File: src/rtl/vga_timing_gen.sv
// VGA raster timing generator: pixel/line counters with registered syncs, blanking and frame/line pulses.
// Define VGA_TIMING_INTERNAL_DIV_EN to ignore pix_ce and advance on every 4th clk from an internal divider.
module vga_timing_gen #(
  parameter int H_ACTIVE = 640,
  parameter int H_FP     = 16,
  parameter int H_SYNC   = 96,
  parameter int H_BP     = 48,
  parameter int V_ACTIVE = 480,
  parameter int V_FP     = 10,
  parameter int V_SYNC   = 2,
  parameter int V_BP     = 33
) (
  input  logic       clk,
  input  logic       rst_n,
  input  logic       pix_ce,
  output logic       hsync,
  output logic       vsync,
  output logic       video_on,
  output logic [9:0] x,
  output logic [9:0] y,
  output logic       frame_start,
  output logic       line_end
);

  localparam int H_TOTAL = H_ACTIVE + H_FP + H_SYNC + H_BP;
  localparam int V_TOTAL = V_ACTIVE + V_FP + V_SYNC + V_BP;

  localparam logic [9:0] H_LAST   = 10'(H_TOTAL - 1);
  localparam logic [9:0] V_LAST   = 10'(V_TOTAL - 1);
  localparam logic [9:0] H_VIS    = 10'(H_ACTIVE);
  localparam logic [9:0] V_VIS    = 10'(V_ACTIVE);
  localparam logic [9:0] HS_START = 10'(H_ACTIVE + H_FP);
  localparam logic [9:0] HS_END   = 10'(H_ACTIVE + H_FP + H_SYNC);
  localparam logic [9:0] VS_START = 10'(V_ACTIVE + V_FP);
  localparam logic [9:0] VS_END   = 10'(V_ACTIVE + V_FP + V_SYNC);

  logic       ce;
  logic       x_wrap;
  logic       y_wrap;
  logic [9:0] x_next;
  logic [9:0] y_next;

`ifdef VGA_TIMING_INTERNAL_DIV_EN
  logic [1:0] div_cnt;
  logic       unused_pix_ce;

  assign unused_pix_ce = pix_ce;

  // Counts 0,1,2,3: the enable fires while the count is 3, i.e. the 4th edge after release.
  always_ff @(posedge clk or negedge rst_n) begin
    if (!rst_n) div_cnt <= 2'd0;
    else        div_cnt <= div_cnt + 2'd1;
  end

  assign ce = (div_cnt == 2'd3);
`else
  assign ce = pix_ce;
`endif

  // NOTE: every always_comb output gets a default before any branch, so no latch can be inferred.
  always_comb begin
    x_wrap = (x == H_LAST);
    y_wrap = (y == V_LAST);
    x_next = x + 10'd1;
    y_next = y;
    if (x_wrap) begin
      x_next = 10'd0;
      y_next = y_wrap ? 10'd0 : y + 10'd1;
    end
  end

  // Syncs and blanking are decoded from the next position so they line up with x/y on the same edge.
  // NOTE: state uses non-blocking assignments; reset is asynchronous and sits in the sensitivity list.
  always_ff @(posedge clk or negedge rst_n) begin
    if (!rst_n) begin
      x           <= H_LAST;
      y           <= V_LAST;
      hsync       <= 1'b1;
      vsync       <= 1'b1;
      video_on    <= 1'b0;
      frame_start <= 1'b0;
      line_end    <= 1'b0;
    end else if (ce) begin
      x           <= x_next;
      y           <= y_next;
      hsync       <= !((x_next >= HS_START) && (x_next < HS_END));
      vsync       <= !((y_next >= VS_START) && (y_next < VS_END));
      video_on    <= (x_next < H_VIS) && (y_next < V_VIS);
      frame_start <= x_wrap && y_wrap;
      line_end    <= x_wrap;
    end else begin
      frame_start <= 1'b0;
      line_end    <= 1'b0;
    end
  end

endmodule

File: config.mk
export PLATFORM = asap7
export DESIGN_NAME = vga_timing_gen
export DESIGN_NICKNAME = d
export VERILOG_FILES = /design/src/rtl/vga_timing_gen.sv
export SDC_FILE = /design/constraint.sdc
export NUM_CORES = 1
export LEC_CHECK = 0
export ABC_AREA = 1
export BUFFER_PORTS_ARGS = -buffer_cell BUFx3_ASAP7_75t_R
export CELL_PAD_IN_SITES_DETAIL_PLACEMENT = 0
export CELL_PAD_IN_SITES_GLOBAL_PLACEMENT = 1
export CORE_ASPECT_RATIO = 0.7
export CORE_MARGIN = 2.5
export CORE_UTILIZATION = 25
export CORNER = BC
export CTS_CLUSTER_SIZE = 25
export DETAILED_ROUTE_END_ITERATION = 12
export PLACE_DENSITY = 0.51
export SETUP_SLACK_MARGIN = 50.0
export SLEW_MARGIN = 20
export SYNTH_ARGS = -nofsm -noshare
export SYNTH_HDL_FRONTEND = slang
export SYNTH_SLANG_ARGS = --single-unit
File: constraint.sdc
# times in ps, capacitances in fF
create_clock -name clk -period 243 [get_ports clk]
set_clock_uncertainty 5 [all_clocks]
set_input_delay 12.15 -clock clk [delete_from_list [all_inputs] [get_ports clk]]
set_output_delay 12.15 -clock clk [all_outputs]
set_load 1 [all_outputs]
== Word-level counts from Yosys, hierarchy flattened ==
Index checks and enable logic that the tools add are counted.

* Input port bits: 3
* Register bits: 25

* Multiplexer cells: 5
* Equality and inequality tests: 2
* $add $sub $neg: 2
* $lt $le $gt $ge: 6
* Reductions and logical operators: 6

{| class="wikitable"
|+ Operators with widths
! kind !! number
|-
| two-way mux 10 bit || 3
|-
| adder 10 x 1 -> 10 bit, second input constant || 2
|-
| == test 10 bit, second input constant || 2
|-
| < comparator 10 bit, second input constant || 2
|-
| < comparator 10 x 9 -> 1 bit, second input constant || 2
|-
| greater-or-equal comparator 10 bit, second input constant || 1
|-
| greater-or-equal comparator 10 x 9 -> 1 bit, second input constant || 1
|-
| logical AND 1 bit || 4
|-
| logical NOT 1 bit || 2
|-
| two-way mux 1 bit || 2
|}

== Longest topological paths before layout ==
Gate-level depths: netlist of the first run.

* Depth in word-level cells: 6
* Mapped depth: 11
* Mapped depth without buffers: 11

== Worst setup path before layout of the first run ==
Ideal clock, no wire load.

* Path kind: register to register
* From: register x[1]
* To: register vsync
* Cell stages (with the launch flop): 10
* Required time: 222.9 ps
* Path buffers: 0
* Slack: 39.0 ps
* Setup time: 15.1 ps
* Arrival: 184.0 ps
* Clock period less this slack: 204.0 ps
* Cells stage by stage: DFFASRHQNx1 > NOR2x2 > NAND2x2 > INVx2 > NAND2x1 > NOR2x1 > XOR2x2 > NAND2x1 > NOR2x1 > AOI21x1

* Word-level cells in the longest chain between the ends: 5

{| class="wikitable"
|+ RTL lines
! element !! RTL line !! source
|-
| start: declaration || 19 || <nowiki>output logic [9:0] x,</nowiki>
|-
| start signal: assignment || 84 || <nowiki>x <= x_next;</nowiki>
|-
| == test 10 bit * || 62 || <nowiki>x_wrap = (x == H_LAST);</nowiki>
|-
| two-way mux 10 bit * || 66 || <nowiki>if (x_wrap) begin</nowiki>
|-
| greater-or-equal comparator 10 x 9 -> 1 bit or < comparator 10 x 9 -> 1 bit (tied branches) || 87 || <nowiki>vsync <= !((y_next >= VS_START) && (y_next < VS_END));</nowiki>
|-
| logical AND 1 bit * || 87 ||
|-
| logical NOT 1 bit * || 87 ||
|-
| end signal: assignment || 87 ||
|-
| end: declaration || 17 || <nowiki>output logic vsync,</nowiki>
|}

Every way passes the cells marked *; elsewhere a longest branch is shown, timed or not.
A chain may end at the register's enable or synchronous reset.

== Worst setup path in the final report of the first run ==
* From: register x[5]
* To: register video_on

* Word-level cells in the longest chain between the ends: 4

{| class="wikitable"
|+ RTL lines
! element !! RTL line !! source
|-
| adder 10 x 1 -> 10 bit or == test 10 bit (tied branches) || 64, 62 ||
|-
| two-way mux 10 bit || 66 ||
|-
| < comparator 10 bit or < comparator 10 x 9 -> 1 bit (tied branches) || 88 || <nowiki>video_on <= (x_next < H_VIS) && (y_next < V_VIS);</nowiki>
|-
| logical AND 1 bit * || 88 ||
|-
| end signal: assignment || 88 ||
|-
| end: declaration || 18 || <nowiki>output logic video_on,</nowiki>
|}

Marks and branches as above.

==> impl_metrics.yaml, run 1 <==
cells_and_area:
  antenna_cells: 0
  finalNonFillerCells: 407
  drive_gt1_share_pct: 39.0
  final_core_util_pct: 34.3
  num-nets-final: 345
  area_delta_synth_final_pct: 32.2
logic_synthesis:
  synth-compound-area-share_pct: 17.4
  synth-adder-area-share_pct: 0
  netlist_area_um2: 30.3
  ys_ff_latch: 25
  synthFlopType: "DFFASRHQNx1"
  synthDistinctLibCells: 27
  synthSimpleGateAreaFrac_pct: 36.6
  yosys.area_share.xor_xnor_pct: 5.29
  synth_comb_area_leader: "simple AND/OR/NAND/NOR gates"
  yosys_warnings: 1
  yosysSeqAreaShare_pct: 31.3
  synthCells: 244
  async_reset_ff_share_pct: 100
  avgSynthCellArea_um2: 0.124
drt:
  route.detailed.drc: 0
  vias: 2267
  routed_wire_length_per_instance_um: 1.90
  wl_um: 773
  vias_per_cell: 5.57
  initialDrtViolationCount: 27
  antenna_left: 0
  drt_pass1_iterations: 2
run:
  max-cap-violations: 0
critical_path:
  cpMaxStageDelayCell: "DFFASRHQNx1"
  max_stage_delay_ps: 59
  crit_chain: "INVx3 -> NOR2x1 -> NAND2x1 -> NOR3x2 -> NOR2x1 -> INVx1 -> OAI21x1 -> NOR2x1 -> OAI21x1 -> NAND2x1"
  cpMostUsedCell: "NOR2x1"
  worstSetupStartpointType: "flip-flop"
  endpoint_kind: "flip-flop"
  worst_ep_required_time_ps: 268
  crit_fanout: 6
  crit_type: "reg -> reg"
  arrival_ps: 234
clock_tree:
  root_buffer: "BUFx4"
  cts_max_level: 1
  clk_pin_slew_ps: 21
  cts_buffers: 3
  cts_tree: "done"
  clk_path_buf_depth: 2
  clock-sinks: 25
  insertion_delay_ps: 42
status:
  status: "finished clean"
floorplan:
  die_h_um: 14.2
  boundaryPins: 28
  rows: 33
  coreArea_um2: 117
  die_area_um2: 258
  start_util_pct: 25.9
  die_w_um: 18.2
sta:
  worst_pin_slew_ps: 104
  rsz0062_at_grt: "yes"
  setup-tns-final_ps: 0
  maxSlewViolCount: 0
  fin_crit_ps: 209
  fin_crit_sh_pct: 86.0
  slew_headroom_pct: 67.6
  setup_viol: 0
  hold_viol_final: 0
  fmax_mhz: 4780
grt:
  grt_first_pass_wirelength_um: 1170
  grt_use_total_pct: 3.68
  grt_start_max_net_pins: 26
  grt_pass1_vias: 2080
  grt-ovfl-total: 0
placed_design:
  dp_hpwl_um: 587
  dp.cells: 361
  portBuffers: 27
  gp_congestion: 0.543
power_and_ir_drop:
  ir_drop_uv: 3960
  power_density_nw_per_um2: 19500
  leakagePower_nw: 23.6
min_path:
  hp-class: "in -> async"
cells in the mapped netlist (2+ instances only):
master | number | share of area [%]
OAI21x1 | 9 | 3.5
BUFx3 | 4 | 1.2
AOI21x1 | 12 | 4.6
INVx1 | 32 | 4.6
AND3x1 | 5 | 1.4
AND2x2 | 7 | 2.0
NOR2x1 | 41 | 12
BUFx4f | 3 | 1.2
INVx3 | 2 | 0.48
NAND3x1 | 6 | 3.2
OA21x2 | 7 | 2.4
AO21x1 | 18 | 5.2
BUFx2 | 4 | 0.96
AND4x1 | 2 | 0.67
NAND2x2 | 2 | 0.96
NOR2x2 | 7 | 3.4
INVx2 | 5 | 0.96
NAND2x1 | 33 | 9.5
NOR3x1 | 5 | 2.6
XOR2x2 | 9 | 4.8
DFFASRHQNx1 | 25 | 31
flip-flops by register name, indices dropped and copies added (netlist names):
signal	count
frame_start	1
hsync	1
line_end	1
video_on	1
vsync	1
x	10
y	10
area by class of cell:
cell class / instances / area, um^2
Tap cell: 66 / 1.92
Multi-Input combinational cell: 168 / 18.3
Fill cell: 614 / 76.8
Inverter: 39 / 1.85
Sequential cell: 25 / 9.48
Timing Repair Buffer: 80 / 7.03
Tie cell: 25 / 1.09
Clock buffer: 4 / 0.379
report_power, final:
group | internal (mW) | total, mW | switching (mW)
clock | 0.0352 | 0.0874 | 0.0521
sequential | 0.177 | 0.222 | 0.0448
combinational | 0.244 | 0.473 | 0.229
total | 0.456 | 0.783 | 0.326
repair_timing:
action                                  in CTS  in global routing
pin swaps                                    8                  9
setup buffers                               31                  9
gates resized for setup                      4                  4
hold buffers                                 2                  0
hold endpoints to repair                    25                  0
endpoints found under the setup margin      16                 13
metrics by stage:
step / cell area, um^2 / total power [mW] / hold slack, ps / setup slack [ps]
finish: 40.1 / 0.783 / 1.61 / 33.9
detailed placement: 35.7 / 0.628 / 17.4 / 22.1
CTS: 39.1 / 0.781 / 1.96 / 34.3
floorplan: 31.4 / 0.532 / -18.6 / 39.9
global route: 40.1 / 0.817 / 3.01 / 25.8
global placement: 35.7 / 0.630 / 18.1 / 21.0
metal layers:
layer / vias to the layer above / wire length (um) / global-route usage, %
M5: 0 / 16 / 0.513
M7: - / 0 / 0
M3: 72 / 309 / 6.09
M6: 0 / 0 / 0
M4: 13 / 62 / 1.85
M1: 921 / - / -
M2: 1261 / 385 / 9.50
critical path: cells and delay by family (launching register included):
family | cells | cell delay, ps
AND/OR/NAND/NOR | 6 | 80
buffers and inverters | 2 | 21
AO/OA/AOI/OAI | 2 | 27
flip-flops | 1 | 59
logic make-up (layout without fill, tap and decap cells):
| logic type | after synthesis | after routing |
|---|---|---|
| xor gates and xnor gates | 10 | 10 |
| DFF | 25 | 25 |
| AOI/OAI and AO/OA | 49 | 49 |
| and+or+nand+nor | 109 | 109 |
| buffers and inverters | 50 | 123 |
| other | 1 | 25 |
final timing paths:
check,startpoint,endpoint,slack [ps],cells after the start
worst max-delay path,x[5],video_on,34,10
worst min-delay path,rst_n,frame_start,2,3
worst max register to register,x[5],video_on,34,10
worst min register to register,vsync,vsync,44,3
max in group asynchronous,rst_n,x[2],184,3
min in group clk,pix_ce,y[5],5,3
cell usage in the layout (no fill, tap or decap), drive strengths merged:
cell type and instances:
DFFASRHQN 25, NOR3 6, TIEHI 25, AO21 18
BUF 84, OA21 7, AOI21 12, XNOR2 1
AND2 7, AND3 5, NAND3 6, XOR2 9
AO31 1, AND4 2, OAI21 9, INV 39
NAND2 35, AOI211 1, NOR2 48, OA211 1
Power figures use the tool's default switching activity.
==> run 2, diff against run 1 <==
==> constraint.sdc (replaced) <==
# times in ps, capacitances in fF
create_clock -name clk -period 250 [get_ports clk]
set_clock_uncertainty 5 [all_clocks]
set_input_delay 12.5 -clock clk [delete_from_list [all_inputs] [get_ports clk]]
set_output_delay 12.5 -clock clk [all_outputs]
set_load 1 [all_outputs]
==> run 2 against run 1 <==
Against the previous run:
- routed wire length is 3.6% lower
- sequential cell count unchanged
- global-route usage decreased by 0.067 points
- clock power shrank 0.9%
- critical endpoint unchanged
- largest power group unchanged
==> impl_metrics.yaml, run 2 (same netlist as run 1, synthesis figures left out) <==
run:
  max-cap-violations: 0
critical_path:
  arrival_ps: 234
  worst_ep_required_time_ps: 277
  crit_fanout: 5
  worstSetupStartpointType: "flip-flop"
  crit_type: "reg -> reg"
  endpoint_kind: "flip-flop"
placed_design:
  dp_hpwl_um: 568
  gp_congestion: 0.533
  portBuffers: 27
  dp_slack_ps: 28.0
drt:
  wl_m2_um: 370
  antenna_left: 0
  routed_wire_length_per_instance_um: 1.84
  wl_m4_um: 51
  vias: 2259
  wl_um: 745
  route.detailed.drc: 0
  vias_per_cell: 5.59
  m3_length_um: 306
  drt_pass1_iterations: 4
  initialDrtViolationCount: 22
cells_and_area:
  drive_gt1_share_pct: 37.9
  antenna_cells: 0
  most-common-layout-cells: "BUFx3, NOR2x1, INVx1"
  top_regs: "x (10), y (10)"
  final_common_cell: "BUFx3"
  num-nets-final: 342
  area_delta_synth_final_pct: 31.4
sta:
  fmax_mhz: 4850
  setup_viol: 0
  fin_crit_sh_pct: 82.6
  setup-tns-final_ps: 0
  fin_crit_ps: 206
  hold_viol_final: 0
  finalWorstSetupSlack_ps: 43.6
  slew_headroom_pct: 67.2
  rsz0062_at_grt: "yes"
  maxSlewViolCount: 0
  worst_pin_slew_ps: 105
floorplan:
  boundaryPins: 28
  die_w_um: 18.2
  die_area_um2: 258
  start_util_pct: 25.9
  coreArea_um2: 117
  die_h_um: 14.2
  rows: 33
clock_tree:
  cts_max_level: 1
  clock-sinks: 25
  cts_buffers: 3
  root_buffer: "BUFx4"
  clk_path_buf_depth: 2
  insertion_delay_ps: 43
  cts_tree: "done"
  clk_pin_slew_ps: 23
grt:
  grt_use_total_pct: 3.61
  grt-ovfl-total: 0
  grt_first_pass_wirelength_um: 1150
  grt_pass1_vias: 2029
  grt_start_max_net_pins: 26
min_path:
  hp-class: "in -> async"
power_and_ir_drop:
  switching_share_pct: 41.9
  leakagePower_nw: 23.1
  power.switching_mw: 0.324
  ir_drop_uv: 4550
  p_clk_share_pct: 11.2
  combPwrFrac_pct: 61.8
  power.internal_mw: 0.449
  power_density_nw_per_um2: 19400
  p_seq_share_pct: 27.0
status:
  status: "finished clean"
run 2: what timing repair did:
action	in CTS	in global routing
hold buffers	3	0
gates resized for setup	1	3
endpoints found under the setup margin	10	9
pin swaps	15	24
hold endpoints to repair	34	0
setup buffers	26	12
run 2: final cells by class:
class / instances / area [um^2]
clock buffer: 3 / 0.306
clock inverter: 1 / 0.0875
fill: 607 / 77.1
inverter: 39 / 1.85
multi-input combinational: 168 / 18.2
sequential: 25 / 9.48
tap: 66 / 1.92
tie: 25 / 1.09
timing repair buffer: 77 / 6.93
run 2: metal layers:
metal | track usage (%) | up-vias | share of wire [%]
M3 | 6.01 | 62 | 41
M2 | 9.27 | 1265 | 50
M6 | 0 | 0 | 0
M1 | - | 915 | -
M5 | 0.561 | 0 | 2.0
M7 | 0 | - | 0
M4 | 1.79 | 17 | 6.8
run 2: worst paths after layout:
check / end / depth (start not counted) / startpoint / slack [ps]
max in group asynchronous: x[2] / 3 / rst_n / 191
min in group clk: y[5] / 3 / pix_ce / 4
hold / removal: line_end / 3 / rst_n / 2
hold reg to reg: vsync / 3 / vsync / 43
setup reg to reg: video_on / 12 / x[4] / 44
setup / recovery: video_on / 12 / x[4] / 44
run 2: power groups by stage:
| stage | registers (mW) | clock network (mW) | logic, mW |
|---|---|---|---|
| final | 0.209 | 0.0866 | 0.478 |
| after global routing | 0.212 | 0.0930 | 0.504 |
| after CTS | 0.211 | 0.0899 | 0.451 |
| after detailed placement | 0.234 | 0 | 0.372 |
| after global placement | 0.234 | 0 | 0.373 |
| after floorplan | 0.214 | 0 | 0.303 |
run 2: through the flow:
step	instance area [um^2]	cells	utilization, %	power [mW]	hold WS [ps]
floorplan	31.4	268	-	0.517	-18.3
global placement	35.5	359	30.4	0.606	18.2
detailed placement	35.5	359	30.4	0.605	17.5
CTS	38.6	392	33.0	0.752	3.01
global route	39.8	404	34.1	0.809	3.30
finish	39.8	404	34.1	0.773	1.90
run 2: worst max-delay path: stages, from the launching register on:
cell	delay, ps
DFFASRHQNx1	45
BUFx6f	16
BUFx3	14
NOR2x1	7
NAND2x1	14
NOR2x2	15
AOI21x1	15
INVx1	10
NAND3x1	13
NAND2x1	9
NOR2x1	11
OAI21x1	11
NAND2x1	8
==> run 3, diff against run 2 <==
==> constraint.sdc (replaced) <==
# times in ps, capacitances in fF
create_clock -name clk -period 196 [get_ports clk]
set_clock_uncertainty 5 [all_clocks]
set_input_delay 9.8 -clock clk [delete_from_list [all_inputs] [get_ports clk]]
set_output_delay 9.8 -clock clk [all_outputs]
set_load 1 [all_outputs]
==> run 3 against run 2 <==
Against the previous run:
- the flow now finishes with violations (negative hold slack, negative setup slack)
- final area up 12%
- worst hold slack got worse by 3.0 ps
- critical path depth is 4 lower
- total power increased by 43%
- global-route usage increased by 0.16 points
- count of clock-buffer cells in the layout unchanged
- sequential share of layout area is 2.5 points lower
- routed wire length rose by 3.8%
- sequential cell count is the same
- clock power rose by 29%
- critical endpoint is now hsync
- largest power group unchanged
- highest routed layer unchanged
==> impl_metrics.yaml, run 3 (same netlist as run 1, synthesis figures left out) <==
status:
  status: "finished with violations"
  violations: "negative hold slack, negative setup slack"
floorplan:
  coreArea_um2: 117
  die_w_um: 18.2
  boundaryPins: 28
  die_h_um: 14.2
  start_util_pct: 25.9
  rows: 33
  die_area_um2: 258
drt:
  vias: 2326
  antenna_left: 0
  initialDrtViolationCount: 49
  routed_wire_length_per_instance_um: 1.78
  route.detailed.drc: 0
  vias_per_cell: 5.35
  wl_um: 773
  drt_pass1_iterations: 2
cells_and_area:
  drive_gt1_share_pct: 49.1
  finalNonFillerCells: 435
  area_delta_synth_final_pct: 47.0
  nFillCells: 615
  antenna_cells: 0
  most-common-layout-cells: "BUFx3, NOR2x1, NAND2x1"
  top_regs: "x (10), y (10)"
  num-nets-final: 373
  final_common_cell: "BUFx3"
critical_path:
  r2r_cells: 8
  worstSetupStartpointType: "flip-flop"
  crit_type: "reg -> reg"
  reg2reg_slack_ps: -7
  crit_fanout: 6
  endpoint_kind: "flip-flop"
  arrival_ps: 227
  r2r_end: "hsync"
  worst_ep_required_time_ps: 220
  reg2reg_from: "x[0]"
sta:
  finalWorstSetupSlack_ps: -7.25
  setup-tns-final_ps: -29.9
  fin_crit_ps: 203
  fin_crit_sh_pct: 104
  maxSlewViolCount: 0
  fin_hold_ws_ps: -1.13
  rsz0062_at_grt: "yes"
  slew_headroom_pct: 67.3
  hold_viol_final: 1
  setup_viol: 6
  worst_pin_slew_ps: 105
  fmax_mhz: 4920
power_and_ir_drop:
  power_density_nw_per_um2: 24900
  ir_drop_uv: 5470
  combPwrFrac_pct: 65.2
  power.switching_mw: 0.451
  power.internal_mw: 0.656
  leakagePower_nw: 28.7
  switching_share_pct: 40.7
  p_seq_share_pct: 24.7
  power.total_mw: 1.11
  p_clk_share_pct: 10.1
clock_tree:
  cts_buffers: 3
  root_buffer: "BUFx4"
  clk_path_buf_depth: 2
  clk_pin_slew_ps: 26
  insertion_delay_ps: 45
  clock-sinks: 25
  cts_tree: "done"
  cts_max_level: 1
placed_design:
  dp_hpwl_um: 632
  dp_slack_ps: -8.58
  gp_congestion: 0.555
  portBuffers: 27
  dp.cells: 408
grt:
  grtUsagem2_pct: 9.90
  grt_pass1_vias: 2178
  grt-busiest-layer: "M2"
  grt_start_max_net_pins: 26
  grt-ovfl-total: 0
  grtUsagem4_pct: 2.02
  grt_first_pass_wirelength_um: 1190
  m3_usage_pct: 6.06
  grt_use_total_pct: 3.77
min_path:
  hp-class: "in -> async"
run:
  max-cap-violations: 0
==> run 3: critical path, stage by stage, from the launching register on <==
cell         delay [ps]
DFFASRHQNx1          51
NOR2x2               14
NAND2x2              24
NOR2x2               19
NAND2x2              21
OAI21x1              13
OA21x2               19
NOR2x1                6
AO21x1               13
==> run 3: how the worst max path moves through the flow <==
stage | startpoint | to | slack [ps] | depth (start not counted)
2_1_floorplan | x[1] | hsync | -7 | 8
6_report | x[0] | hsync | -7 | 8
4_1_cts | x[5] | video_on | -9 | 10
3_3_place_gp | x[5] | video_on | -10 | 10
3_5_place_dp | x[5] | video_on | -9 | 10
5_1_grt | x[5] | video_on | -16 | 10
==> run 3: area by class of cell <==
class                   count  area (um^2)  area share, %
flip-flops and latches     25         9.48           21.3
inverters                  39         2.23           5.01
repair buffers            108         10.8           24.3
clock inverters             1        0.102          0.229
tie cells                  25         1.09           2.45
well taps                  66         1.92           4.32
multi-input cells         168         18.6           41.7
clock buffers               3        0.306          0.687
==> run 3: power groups by stage <==
stage                     registers [mW]  logic [mW]  clock network [mW]
final                              0.273       0.722               0.112
after detailed placement           0.277       0.599                   0
after CTS                          0.272       0.701               0.117
after floorplan                    0.274       0.386                   0
after global placement             0.277       0.601                   0
after global routing               0.277       0.756               0.123
==> run 3: per-stage QoR <==
stage / cell area, um^2 / utilization, %
4_1_cts: 43.4 / 37.1
3_3_place_gp: 40.0 / 34.2
3_5_place_dp: 40.0 / 34.2
2_1_floorplan: 31.4 / -
6_report: 44.6 / 38.1
5_1_grt: 44.6 / 38.1
==> run 3: routing by layer <==
layer / part of all wire, % / routed length [um] / vias to the layer above
M1: - / - / 976
M2: 51 / 395 / 1257
M3: 39 / 301 / 81
M4: 8.4 / 65 / 12
M5: 1.3 / 10 / 0
M6: 0 / 0 / 0
M7: 0 / 0 / -
==> run 3: timing repair <==
| action | 4_1_cts | 5_1_grt |
|---|---|---|
| hold endpoints to repair | 31 | 0 |
| endpoints found under the setup margin | 42 | 43 |
| setup buffers | 12 | 6 |
| gates cloned | 0 | 0 |
| gates resized for setup | 55 | 14 |
| hold buffers | 5 | 0 |
| pin swaps | 14 | 19 |
